### src/rtl/spram_stream_ctrl.sv
// Frame buffer in front of a single-port RAM: write one frame in, replay it out.
// A 2-entry skid buffer hides the RAM's registered-read latency.
module spram_stream_ctrl #(
    parameter int AWIDTH    = 12,
    parameter int DWIDTH    = 60,
    parameter int NUM_WORDS = 4096
) (
    input  logic              clk,
    input  logic              resetn,
    input  logic              in_valid,
    output logic              in_ready,
    input  logic [DWIDTH-1:0] in_data,
    input  logic              in_last,
    output logic              out_valid,
    input  logic              out_ready,
    output logic [DWIDTH-1:0] out_data,
    output logic              out_last,
    output logic [AWIDTH-1:0] ram_address,
    output logic              ram_wren,
    output logic [DWIDTH-1:0] ram_data,
    input  logic [DWIDTH-1:0] ram_out,
    output logic              busy,
    output logic [AWIDTH:0]   count
);

    localparam int CW = AWIDTH + 1;

    typedef enum logic {S_FILL = 1'b0, S_DRAIN = 1'b1} state_t;

    state_t            state_q, state_d;
    logic [AWIDTH-1:0] wr_ptr_q, wr_ptr_d;
    logic [CW-1:0]     rd_ptr_q, rd_ptr_d;
    logic [CW-1:0]     count_q, count_d;
    logic [1:0]        held_q, held_d;
    logic              infl_q, infl_d;
    logic              infl_last_q, infl_last_d;
    logic [DWIDTH-1:0] buf0_q, buf0_d, buf1_q, buf1_d;
    logic              last0_q, last0_d, last1_q, last1_d;

    logic accept, pop, done, wrap, issue, slot1;
    logic [2:0] occ;

    assign accept = in_valid & (state_q == S_FILL);
    assign pop    = (held_q != 2'd0) & out_ready;
    assign done   = pop & last0_q;
    assign wrap   = wr_ptr_q == AWIDTH'(NUM_WORDS - 1);
    // Words buffered or in flight once this cycle's pop leaves.
    assign occ    = {1'b0, held_q} + {2'b0, infl_q} - {2'b0, pop};
    assign issue  = (state_q == S_DRAIN) & (rd_ptr_q < count_q)
                  & (occ <= 3'd1);
    assign slot1  = (held_q - {1'b0, pop}) != 2'd0;

    always_ff @(posedge clk) begin
        if (!resetn) state_q <= S_FILL;
        else         state_q <= state_d;
    end

    always_comb begin
        state_d = state_q;
        unique case (state_q)
            S_FILL:  if (accept && (in_last || wrap)) state_d = S_DRAIN;
            S_DRAIN: if (done) state_d = S_FILL;
            default: state_d = S_FILL;
        endcase
    end

    always_comb begin
        in_ready    = 1'b0;
        ram_wren    = 1'b0;
        busy        = 1'b0;
        ram_address = rd_ptr_q[AWIDTH-1:0];
        unique case (state_q)
            S_FILL: begin
                in_ready    = 1'b1;
                ram_wren    = in_valid;
                ram_address = wr_ptr_q;
            end
            S_DRAIN: busy = 1'b1;
            default: ;
        endcase
    end

    assign ram_data  = in_data;
    assign out_valid = held_q != 2'd0;
    assign out_data  = buf0_q;
    assign out_last  = last0_q & out_valid;
    assign count     = count_q;

    always_comb begin
        wr_ptr_d    = wr_ptr_q;
        rd_ptr_d    = rd_ptr_q;
        count_d     = count_q;
        buf0_d      = buf0_q;
        buf1_d      = buf1_q;
        last0_d     = last0_q;
        last1_d     = last1_q;
        infl_d      = issue;
        infl_last_d = issue & (rd_ptr_q == count_q - CW'(1));
        held_d      = held_q - {1'b0, pop} + {1'b0, infl_q};
        if (accept) begin
            wr_ptr_d = wr_ptr_q + AWIDTH'(1);
            count_d  = count_q + CW'(1);
        end
        if (issue) rd_ptr_d = rd_ptr_q + CW'(1);
        if (pop) begin
            buf0_d  = buf1_q;
            last0_d = last1_q;
        end
        if (infl_q) begin
            if (slot1) begin
                buf1_d  = ram_out;
                last1_d = infl_last_q;
            end else begin
                buf0_d  = ram_out;
                last0_d = infl_last_q;
            end
        end
        if (done) begin
            wr_ptr_d = '0;
            rd_ptr_d = '0;
            count_d  = '0;
            held_d   = '0;
            infl_d   = 1'b0;
            last0_d  = 1'b0;
            last1_d  = 1'b0;
        end
    end

    always_ff @(posedge clk) begin
        if (!resetn) begin
            wr_ptr_q    <= '0;
            rd_ptr_q    <= '0;
            count_q     <= '0;
            held_q      <= '0;
            infl_q      <= 1'b0;
            infl_last_q <= 1'b0;
            buf0_q      <= '0;
            buf1_q      <= '0;
            last0_q     <= 1'b0;
            last1_q     <= 1'b0;
        end else begin
            wr_ptr_q    <= wr_ptr_d;
            rd_ptr_q    <= rd_ptr_d;
            count_q     <= count_d;
            held_q      <= held_d;
            infl_q      <= infl_d;
            infl_last_q <= infl_last_d;
            buf0_q      <= buf0_d;
            buf1_q      <= buf1_d;
            last0_q     <= last0_d;
            last1_q     <= last1_d;
        end
    end

endmodule

### config.mk
export PLATFORM = ihp-sg13g2
export DESIGN_NAME = spram_stream_ctrl
export DESIGN_NICKNAME = d
export VERILOG_FILES = /design/src/rtl/spram_stream_ctrl.sv
export SDC_FILE = /design/constraint.sdc
export NUM_CORES = 1
export LEC_CHECK = 0
export ABC_AREA = 1
export BUFFER_PORTS_ARGS = -buffer_cell sg13g2_buf_2
export CAP_MARGIN = 15
export CORE_ASPECT_RATIO = 0.5
export CORE_MARGIN = 24
export CORE_UTILIZATION = 44
export CTS_CLUSTER_DIAMETER = 80
export DETAILED_ROUTE_END_ITERATION = 6
export HOLD_SLACK_MARGIN = 0.02
export PLACE_DENSITY = 0.82
export SLEW_MARGIN = 10
export SYNTH_ARGS = -nofsm -noshare
export SYNTH_HDL_FRONTEND = slang
export SYNTH_SLANG_ARGS = --single-unit
export TNS_END_PERCENT = 1
### constraint.sdc
create_clock -name clk -period 1.6 [get_ports clk]
set_input_delay 0.08 -clock clk [delete_from_list [all_inputs] [get_ports clk]]
set_output_delay 0.08 -clock clk [all_outputs]
set_load 0.05 [all_outputs]
# --- After elaboration in Yosys (flattened, before gate mapping) ---
# Cells that the tools add are included.
word_totals:
  elab_cells: 51
  register_bits: 165
op_classes:
  muxes: 13
  n_lt_le_gt_ge: 2
  n_eq_ne: 2
  n_reduce_logical: 6
  n_bitwise: 9
  addsub: 8
op_table:
  columns: ["cell", "count"]
  rows:
  - ["$mux 60", 3]
  - ["$add 13x1->13 const B", 2]
  - ["$eq 13x13->1", 1]
  - ["$lt 13x13->1", 1]
  - ["$sub 13x1->13 const B", 1]
  - ["$add 12x1->12 const B", 1]
  - ["$eq 12x12->1 const B", 1]
  - ["$mux 12", 1]
  - ["$mux 1", 8]
  - ["$and 1x1->1", 7]
  - ["$reduce_bool 2->1", 2]
  - ["$add 2x1->3", 1]
  - ["$le 3x1->1 const B", 1]
  - ["$sub 3x1->3", 1]
  - ["$add 2x1->2", 1]
  - ["$not 1->1", 2]
  - ["$pmux 1 s2", 1]
  - ["$reduce_and 2->1", 1]
  - ["$reduce_or 2->1", 1]
  - ["$sub 2x1->2", 1]
  - ["$logic_and 1x1->1", 1]
  - ["$logic_or 1x1->1", 1]

# --- Depth between registers and ports, before layout ---
# Gate-level depths: netlist (run 1).
depth:
  depth_word: 6
  depth_mapped: 16
  depth_no_buf: 15

# --- Least setup slack after synthesis (run 1) ---
# Ideal clock, no wire load.
synth_path:
  kind: "reg-to-reg"
  from: "register state_q"
  to: "register state_q"
  synth_period_minus_slack_ns: 1.569
  n_path_buf: 1
  path_slack_ns: 0.031
  stages_incl_launch_ff: 14
  required_time_ns: 1.478
  t_arrival_ns: 1.448
  cell_sequence: "dfrbpq_1 buf_16 inv_8 nand2_2 inv_2 nand2b_2 nor3_2 nand2_2 nor3_2 and2_1 nand2_2 nor3_1 nor2b_1 nor2_1"
synth_via:
  elab_chain_len: 5
synth_lines:
  columns: ["element", "line_no", "rtl"]
  rows:
  - ["start, declared", "30", "state_t state_q, state_d;"]
  - ["start signal, assigned", "55", "else state_q <= state_d;"]
  - ["$not 1->1", null, null]
  - ["$and 1x1->1", "43", "assign accept = in_valid & (state_q == S_FILL);"]
  - ["$logic_and 1x1->1", "61", "S_FILL: if (accept && (in_last || wrap)) state_d = S_DRAIN;"]
  - ["$mux 1", "61", null]
  - ["$pmux 1 s2 *", "60", "unique case (state_q)"]
# Every way passes the cells marked *; elsewhere a longest branch is shown, timed or not.
# A chain may end at the register's enable or synchronous reset.

# --- Final worst setup path (run 1) ---
layout_path:
  from: "register held_q[0]"
  to: "register rd_ptr_q[3]"
layout_via:
  elab_chain_len: 5
  elab_cells_between_ends: 8
  cone_classes: "add/sub (2); order compare (1); bitwise (3); reduce/logical (2)"
layout_lines:
  columns: ["element", "line_no", "rtl"]
  rows:
  - ["start, declared", "34", "logic [1:0] held_q, held_d;"]
  - ["start signal, assigned", "145", "held_q <= held_d;"]
  - ["branches (longest 5 deep; another with $add 2x1->3)", null, null]
  - ["end signal, assigned", "143", "rd_ptr_q <= rd_ptr_d;"]
  - ["end, declared", "32", "logic [CW-1:0] rd_ptr_q, rd_ptr_d;"]
# Parallel ways; which one is timed is not known.

==> impl_metrics.py, run 1 <==
metrics = {
    "setup_path": {
        "worst_path_largest_cell_delay_ns": 0.19,
        "crit_slowest_cell": "dfrbpq_1",
        "arrival_ns": 1.74,
        "path_max_fanout": 8,
        "critPathCaptureType": "flip-flop",
        "startpoint_type": "flip-flop",
        "required_ns": 1.83,
        "critPathKind": "flip-flop to flip-flop",
        "path_cells": "inv_2 -> nand2_2 -> nand2_2 -> inv_4 -> nand2_1 -> nand2_1 -> nand2_1 -> inv_1 -> a21o_1 -> nor3_2 -> buf_2 -> nand3_1 -> a21oi_1",
        "reg2reg_setup_slack_ns": 0.09,
        "crit_top_cell": "nand2_1",
    },
    "yosys": {
        "yosys_warnings": 1,
        "avgSynthCellArea_um2": 14.9,
        "synth.area.top_cells": "dfrbpq_1 52%, a21oi_1 8.4%, buf_1 6.0%",
        "synthCells": 1044,
        "synth_top_area_share_pct": 51.8,
        "yosysUniqueCellTypes": 33,
        "ys_seq_area_share_pct": 51.8,
        "synth_seq_cells": 165,
        "netlist_area_um2": 15600,
        "synth_top_cell_by_area": "dfrbpq_1",
    },
    "grt": {
        "first_global_vias": 8061,
        "grt_max_degree": 17,
        "antenna_found_initial": 0,
        "grt-ovfl-total": 0,
        "grt_use_total_pct": 8.41,
        "grt_pass1_wl_um": 56900,
    },
    "power": {
        "ir_drop_v": 0.0116,
        "p_total_mw": 10.8,
        "p_leak_nw": 996,
        "p_per_area_nw_per_um2": 524,
    },
    "floorplanning": {
        "dieArea_um2": 56900,
        "dieHeight_um": 181,
        "rows": 34,
        "dieWidth_um": 314,
        "core_area_um2": 34200,
        "start_util_pct": 45.6,
        "ios": 275,
        "tapCellCount": 0,
    },
    "final_layout": {
        "postLayoutCoreUtil_pct": 60.1,
        "multi_input_area_um2": 5510,
        "fill_cells": 1728,
        "final_layout_size_suffix_gt1_share_pct": 17.9,
        "layout.nets": 1572,
        "n_antenna_cell": 0,
        "seqCellArea_um2": 8090,
        "areaGrowthSynthToFinish_pct": 31.8,
        "design_area_um2": 20500,
        "layout_common_cells": "167 x inv_1, 166 x buf_2, 165 x tiehi, 163 x dfrbpq_1, 145 x a21oi_1",
        "final_common_cell": "inv_1",
    },
    "drt": {
        "first_iter_violations": 582,
        "dr_total_vias": 8385,
        "ant_nets": 0,
        "drcViolationCount": 0,
        "dr_wl_metal4_um": 2860,
        "dr_wl_metal3_um": 12700,
        "wl_metal2_um": 21300,
        "routed_wl_um": 36900,
        "highest_layer": "Metal5",
        "wl_per_cell_um": 25.5,
        "dr.pass1.iters": 5,
        "via_per_inst": 5.78,
    },
    "sta": {
        "finalSetupViolCount": 0,
        "fin_crit_sh_pct": 94.5,
        "rsz0062_at_grt": "yes",
        "fmax_ghz": 0.661,
        "drv_slew": 0,
        "drv_fanout": 1,
        "worstMarginPinSlew_ns": 0.273,
        "skew_ns": 0.0108,
        "finalCriticalPeriod_ns": 1.51,
        "max-slew-margin-rel_pct": 89.1,
        "finalHoldViolCount": 0,
    },
    "cts": {
        "cts.sinks": 165,
        "clk_pin_slew_worst_paths_ns": 0.03,
        "root_buffer": "buf_8",
        "cts_tree": "done",
        "clock_path_buffers": 3,
        "clock_latency_ns": 0.37,
        "cts_max_level": 5,
        "cts_setup_buffers": 0,
        "cts_buffers": 49,
    },
    "flow_run": {
        "max_cap_viol_count": 0,
    },
    "outcome": {
        "violations": "max-fanout violations",
        "status": "finished with violations",
    },
    "placed_design": {
        "dp_hpwl_um": 27600,
        "place.gp.congestion": 0.492,
        "post_dp_cell_area_um2": 18000,
        "port_buffers": 154,
    },
    "hold_path": {
        "holdCritPathClass": "primary input to flip-flop",
    },
}
[state kept, by name (all words and copies together) (netlist names)]
| signal | cells |
|---|---|
| infl_last_q | 1 |
| rd_ptr_q | 13 |
| wr_ptr_q | 12 |
| count | 13 |
| last1_q | 1 |
| buf1_q | 60 |
| out_data | 60 |
| state_q | 1 |
| infl_q | 1 |
| held_q | 2 |
| last0_q | 1 |
[kinds of logic after synthesis]
family	Yosys count	synth area share, %
buffers and inverters	303	12.9
xor gates and xnor gates	22	2.05
muxes	3	0.349
AOI/OAI and AO/OA	286	18.8
and+or+nand+nor	264	14.0
DFF	165	51.8
other	1	0.0465
[Yosys cell counts]
master	count
dfrbpq_1	165
inv_1	164
a21oi_1	145
buf_1	128
nand2_1	120
o21ai_1	74
a221oi_1	61
nor2_1	54
nor3_1	31
nand3_1	19
xnor2_1	17
nand2_2	12
nor3_2	7
a22oi_1	5
and2_1	5
xor2_1	5
nand4_1	4
nor2_2	4
buf_8	3
mux2_1	3
nor2b_1	3
buf_2	2
inv_2	2
nand2b_1	2
a21o_1	1
buf_16	1
buf_4	1
inv_4	1
inv_8	1
nand2b_2	1
nand3b_1	1
nor2b_2	1
tiehi	1
[cell type report]
class / instances / share of cell area [%]
sequential: 165 / 39.4
tie: 165 / 5.83
inverter: 168 / 4.57
clock buffer: 49 / 7.32
clock inverter: 5 / 0.132
multi-input combinational: 575 / 26.8
timing repair buffer: 323 / 16.0
[repair_timing]
action	4_1_cts	5_1_grt
pin swaps	0	2
gates resized for setup	1	14
hold endpoints to repair	121	0
setup endpoints to repair	1	18
hold buffers	62	0
[critical path: cells and delay by family, from the launching register on]
kind            cells  cell delay (ns)
compound gates      2             0.25
buf+inv             4             0.32
flops               1             0.19
simple gates        7             0.62
[through the flow]
stage          worst slack, ns  hold WS [ns]  setup TNS [ns]  instances
2_1_floorplan           0.0306         0.193               0       1208
3_3_place_gp             0.171         0.160               0       1334
3_5_place_dp            0.0516         0.160               0       1334
4_1_cts                 0.0316        0.0429               0       1450
5_1_grt                -0.0358        0.0592         -0.0930       1450
6_report                0.0878        0.0729               0       1450
[where the power goes]
| part | total [mW] | switching, mW | internal, mW |
|---|---|---|---|
| combinational | 0.706 | 0.443 | 0.262 |
| clock | 4.36 | 1.39 | 2.97 |
| sequential | 5.70 | 0.0306 | 5.67 |
[final timing paths]
path,cells after the start,from,end
hold / removal,4,in_last,state_q
setup reg to reg,13,held_q[0],rd_ptr_q[3]
hold reg to reg,2,last1_q,last1_q
setup / recovery,13,held_q[0],rd_ptr_q[3]
[metal layers]
metal	vias to the layer above	global-route usage (%)
Metal1	4150	-
Metal2	3797	23.9
Metal3	434	10.6
Metal4	4	0.678
Metal5	-	0
Note: power is estimated with default switching activity, not from simulation.
==> run 2: changes to the inputs <==
==> constraint.sdc (replaced) <==
create_clock -name clk -period 1.6 [get_ports clk]
set_input_delay 0 -clock clk [delete_from_list [all_inputs] [get_ports clk]]
set_output_delay 0 -clock clk [all_outputs]
set_load 0.05 [all_outputs]
==> impl_metrics.py, run 2 (same netlist as run 1, synthesis figures left out) <==
metrics = {
    "outcome": {
        "status": "finished with violations",
        "violations": "max-fanout violations",
    },
    "power": {
        "p_total_mw": 11.0,
        "p_per_area_nw_per_um2": 509,
        "ir_drop_v": 0.0185,
        "p_leak_nw": 954,
    },
    "drt": {
        "ant_nets": 0,
        "drcViolationCount": 0,
        "routed_wl_um": 39900,
        "dr_wl_metal4_um": 2170,
        "via_per_inst": 5.60,
        "highest_layer": "Metal5",
        "first_iter_violations": 595,
        "wl_metal2_um": 24800,
        "dr_total_vias": 8497,
        "dr_wl_metal3_um": 12900,
        "wl_per_cell_um": 26.3,
        "dr.pass1.iters": 4,
    },
    "grt": {
        "grt_max_degree": 17,
        "first_global_vias": 8470,
        "antenna_found_initial": 0,
        "grt_pass1_wl_um": 60600,
        "grt_use_total_pct": 8.98,
        "grt-ovfl-total": 0,
    },
    "cts": {
        "cts_tree": "done",
        "clk_pin_slew_worst_paths_ns": 0.03,
        "cts_max_level": 5,
        "cts.sinks": 165,
        "root_buffer": "buf_8",
        "clock_latency_ns": 0.36,
        "cts_buffers": 49,
        "clock_path_buffers": 3,
    },
    "sta": {
        "fin_crit_sh_pct": 94.7,
        "finalSetupViolCount": 0,
        "fmax_ghz": 0.660,
        "drv_fanout": 1,
        "max-slew-margin-rel_pct": 89.6,
        "skew_ns": 0.00729,
        "rsz0062_at_grt": "yes",
        "finalCriticalPeriod_ns": 1.52,
        "holdWs_ns": 0.207,
        "worstMarginPinSlew_ns": 0.262,
        "drv_slew": 0,
        "finalHoldViolCount": 0,
    },
    "floorplanning": {
        "tapCellCount": 0,
        "dieArea_um2": 56900,
        "dieWidth_um": 314,
        "ios": 275,
        "dieHeight_um": 181,
        "rows": 34,
        "core_area_um2": 34200,
        "start_util_pct": 45.6,
    },
    "placed_design": {
        "place.gp.congestion": 0.485,
        "port_buffers": 154,
        "dp_hpwl_um": 27300,
    },
    "setup_path": {
        "arrival_ns": 1.75,
        "startpoint_type": "flip-flop",
        "critPathCaptureType": "flip-flop",
        "path_max_fanout": 6,
        "critPathKind": "flip-flop to flip-flop",
        "required_ns": 1.83,
    },
    "final_layout": {
        "fill_cells": 1670,
        "layout.nets": 1639,
        "layout_common_cells": "168 x inv_1, 166 x buf_2, 165 x tiehi, 164 x dfrbpq_1, 145 x a21oi_1",
        "n_antenna_cell": 0,
        "areaGrowthSynthToFinish_pct": 38.2,
        "final_common_cell": "inv_1",
        "final_layout_size_suffix_gt1_share_pct": 16.6,
    },
    "hold_path": {
        "holdCritPathClass": "primary input to flip-flop",
    },
    "flow_run": {
        "max_cap_viol_count": 0,
    },
}
[run 2: changes by cell type in the layout (fill, tap and decap cells not counted), moves of 2 or more]
cell / delta
buf_8: -2
nand2_1: +2
dlygate4sd3_1: +63
buf_1: +6
nand2_2: -2
[run 2: metrics by stage]
| stage | utilization [%] | instances | setup slack (ns) | setup TNS [ns] | cell area [µm²] |
|---|---|---|---|---|---|
| after floorplan | - | 1208 | 0.0306 | 0 | 16800 |
| after global placement | 52.5 | 1335 | 0.205 | 0 | 17900 |
| after detailed placement | 52.5 | 1335 | 0.101 | 0 | 17900 |
| after CTS | 62.9 | 1514 | 0.0571 | 0 | 21500 |
| after global routing | 63.1 | 1517 | -0.0219 | -0.0753 | 21600 |
| final | 63.1 | 1517 | 0.0840 | 0 | 21600 |
[run 2: routing by layer]
metal   GRT usage (%)  up-vias
Metal3           10.8      361
Metal4          0.373        2
Metal1              -     4294
Metal2           26.5     3840
Metal5              0        -
[run 2: what timing repair did]
item                                    in CTS  in global routing
gates resized for setup                      0                 12
endpoints found under the hold margin      190                  0
setup buffers                                0                  3
hold buffers                               125                  0
endpoints found under the setup margin       0                 21
[run 2: worst paths after layout]
path / start / slack (ns) / cells past startpoint / to
setup / recovery: count[1] / 0.08 / 11 / infl_last_q
hold reg to reg: buf1_q[40] / 0.29 / 2 / buf1_q[40]
hold / removal: ram_out[29] / 0.21 / 4 / out_data[29]
setup reg to reg: count[1] / 0.08 / 11 / infl_last_q
[run 2: cell type report]
type                       count  area (µm²)  area share (%)
clock buffer                  49        1500            6.98
clock inverter                 5        27.2           0.126
inverter                     168         938            4.35
multi-input combinational    575        5500            25.5
sequential                   165        8080            37.5
tie                          165        1200            5.55
timing repair buffer         390        4310            20.0
[run 2: report_power, final]
part | switching, mW | total, mW | internal [mW]
Clock | 1.37 | 4.34 | 2.97
Sequential | 0.0304 | 5.70 | 5.67
Combinational | 0.586 | 0.930 | 0.343
[run 2: critical path: stages (launching register included)]
cell and delay [ns]:
dfrbpq_1 0.24, nor2_2 0.11, nand2_2 0.10, nor3_2 0.13, nand2_1 0.09, nor2_1 0.13
nand3_1 0.13, inv_1 0.10, a22oi_1 0.07, o21ai_1 0.11, nand2_1 0.10, nor2_1 0.06
==> run 3: changes to the inputs <==
REMOVE_ABC_BUFFERS = 1   (was not set)
==> impl_metrics.py, run 3 (same netlist as run 1, synthesis figures left out) <==
metrics = {
    "final_layout": {
        "multi_input_area_um2": 5520,
        "final_layout_size_suffix_gt1_share_pct": 16.7,
        "final_common_cell": "inv_1",
        "layout_common_cells": "168 x inv_1, 165 x tiehi, 163 x buf_2, 159 x dfrbpq_1, 145 x a21oi_1",
        "fill_cells": 1625,
        "design_area_um2": 21600,
        "seqCellArea_um2": 8090,
        "fin_cells": 1531,
        "areaGrowthSynthToFinish_pct": 38.8,
        "layout.nets": 1652,
    },
    "placed_design": {
        "dp_hpwl_um": 29700,
        "port_buffers": 154,
        "post_dp_cell_area_um2": 17900,
        "place.gp.congestion": 0.495,
        "dpl.cell_count": 1339,
    },
    "cts": {
        "cts_max_level": 5,
        "clock_latency_ns": 0.37,
        "root_buffer": "buf_8",
        "cts_buffers": 49,
        "cts.sinks": 165,
        "clock_path_buffers": 3,
        "clk_pin_slew_worst_paths_ns": 0.04,
        "cts_tree": "done",
    },
    "power": {
        "p_total_mw": 11.1,
        "p_per_area_nw_per_um2": 512,
        "p_leak_nw": 958,
        "ir_drop_v": 0.00843,
    },
    "drt": {
        "dr_total_vias": 9204,
        "dr.pass1.iters": 5,
        "wl_per_cell_um": 30.4,
        "first_iter_violations": 688,
        "via_per_inst": 6.01,
        "drcViolationCount": 0,
        "ant_nets": 0,
        "routed_wl_um": 46500,
    },
    "grt": {
        "grt_use_total_pct": 10.4,
        "first_global_vias": 8726,
        "antenna_found_initial": 1,
        "grt-ovfl-total": 0,
        "grt_pass1_wl_um": 67900,
        "grt_max_degree": 17,
    },
    "sta": {
        "fmax_ghz": 0.614,
        "fin_crit_sh_pct": 102,
        "setup_ws_ns": -0.0281,
        "holdWs_ns": 0.0356,
        "drv_slew": 0,
        "worstMarginPinSlew_ns": 0.300,
        "drv_fanout": 1,
        "fin_tns_setup_ns": -0.0339,
        "max-slew-margin-rel_pct": 88.0,
        "finalSetupViolCount": 2,
        "finalHoldViolCount": 0,
        "finalCriticalPeriod_ns": 1.63,
        "rsz0062_at_grt": "yes",
        "skew_ns": 0.0120,
    },
    "setup_path": {
        "arrival_ns": 1.81,
        "path_max_fanout": 4,
        "reg2reg_setup_slack_ns": -0.03,
        "r2r-start": "state_q",
        "path_cells": "inv_8 -> nand2_2 -> nor2_2 -> nand2_2 -> nor2_2 -> nand2_2 -> nor2_2 -> nand2_2 -> nor2b_2 -> nand2_2 -> nor2_1 -> nor2_1 -> nor3_1",
        "crit_slowest_cell": "dfrbpq_2",
        "worstReg2RegEnd": "count[10]",
        "critPathCaptureType": "flip-flop",
        "startpoint_type": "flip-flop",
        "crit_top_cell": "nand2_2",
        "worst_path_largest_cell_delay_ns": 0.22,
        "required_ns": 1.79,
        "r2r_cells": 13,
        "critPathKind": "flip-flop to flip-flop",
    },
    "hold_path": {
        "holdCritPathClass": "primary input to flip-flop",
        "min_to": "held_q[1]",
        "hold_start": "out_ready",
        "hold_depth": 4,
    },
    "flow_run": {
        "max_cap_viol_count": 0,
    },
    "outcome": {
        "violations": "max-fanout violations, negative setup slack",
        "status": "finished with violations",
    },
    "floorplanning": {
        "core_area_um2": 34200,
        "dieHeight_um": 181,
        "dieArea_um2": 56900,
        "rows": 34,
        "start_util_pct": 45.6,
        "dieWidth_um": 314,
        "tapCellCount": 0,
        "ios": 275,
    },
}
## run 3: changes by cell type in the layout (fill, tap and decap cells not counted), sizes merged
cell         before  now
dlygate4sd3     125  123
buf             314  329
antennanp         0    1
## run 3: stage by stage
| step | util, % | setup WS, ns |
|---|---|---|
| 2_1_floorplan | - | -1.46 |
| 3_3_place_gp | 52.5 | 0.161 |
| 3_5_place_dp | 52.5 | 0.0777 |
| 4_1_cts | 62.9 | 0.0101 |
| 5_1_grt | 63.3 | -0.110 |
| 6_report | 63.3 | -0.0281 |
## run 3: worst max path at each step
stage | from | end | slack, ns
finish | state_q | count[10] | -0.03
global route | state_q | count[10] | -0.11
detailed placement | rd_ptr_q[0] | rd_ptr_q[12] | 0.08
CTS | rd_ptr_q[8] | rd_ptr_q[4] | 0.01
global placement | rd_ptr_q[1] | rd_ptr_q[12] | 0.16
floorplan | held_q[0] | last0_q | -1.46
## run 3: critical path, delay by kind of cell, from the launching register on
family | cells | cell delay, ns
flops | 1 | 0.22
simple gates | 12 | 1.20
buf+inv | 1 | 0.03
## run 3: power breakdown
part	switching, mW	internal [mW]
Sequential	0.0313	5.67
Combinational	0.617	0.344
Clock	1.45	2.97
Total	2.10	8.99
## run 3: metal layers
metal	part of all wire, %	up-vias	routed length, µm	track usage [%]
Metal5	0.76	-	354	0.288
Metal4	10	34	4670	1.60
Metal3	34	577	15600	12.8
Metal2	56	4275	25900	28.6
Metal1	-	4318	-	-
## run 3: repair_timing
action                                  CTS  global route
gates resized for setup                   0            18
hold endpoints to repair                190             0
hold buffers                            123             0
endpoints found under the setup margin    0            26
setup buffers                             0            14
## run 3: area by class of cell
| type | instances | share of cell area [%] |
|---|---|---|
| sequential | 165 | 37.4 |
| clock buffer | 49 | 6.95 |
| multi-input combinational | 575 | 25.5 |
| clock inverter | 5 | 0.126 |
| antenna | 1 | 0.0251 |
| tie | 165 | 5.53 |
| timing repair buffer | 403 | 20.1 |
| inverter | 168 | 4.33 |
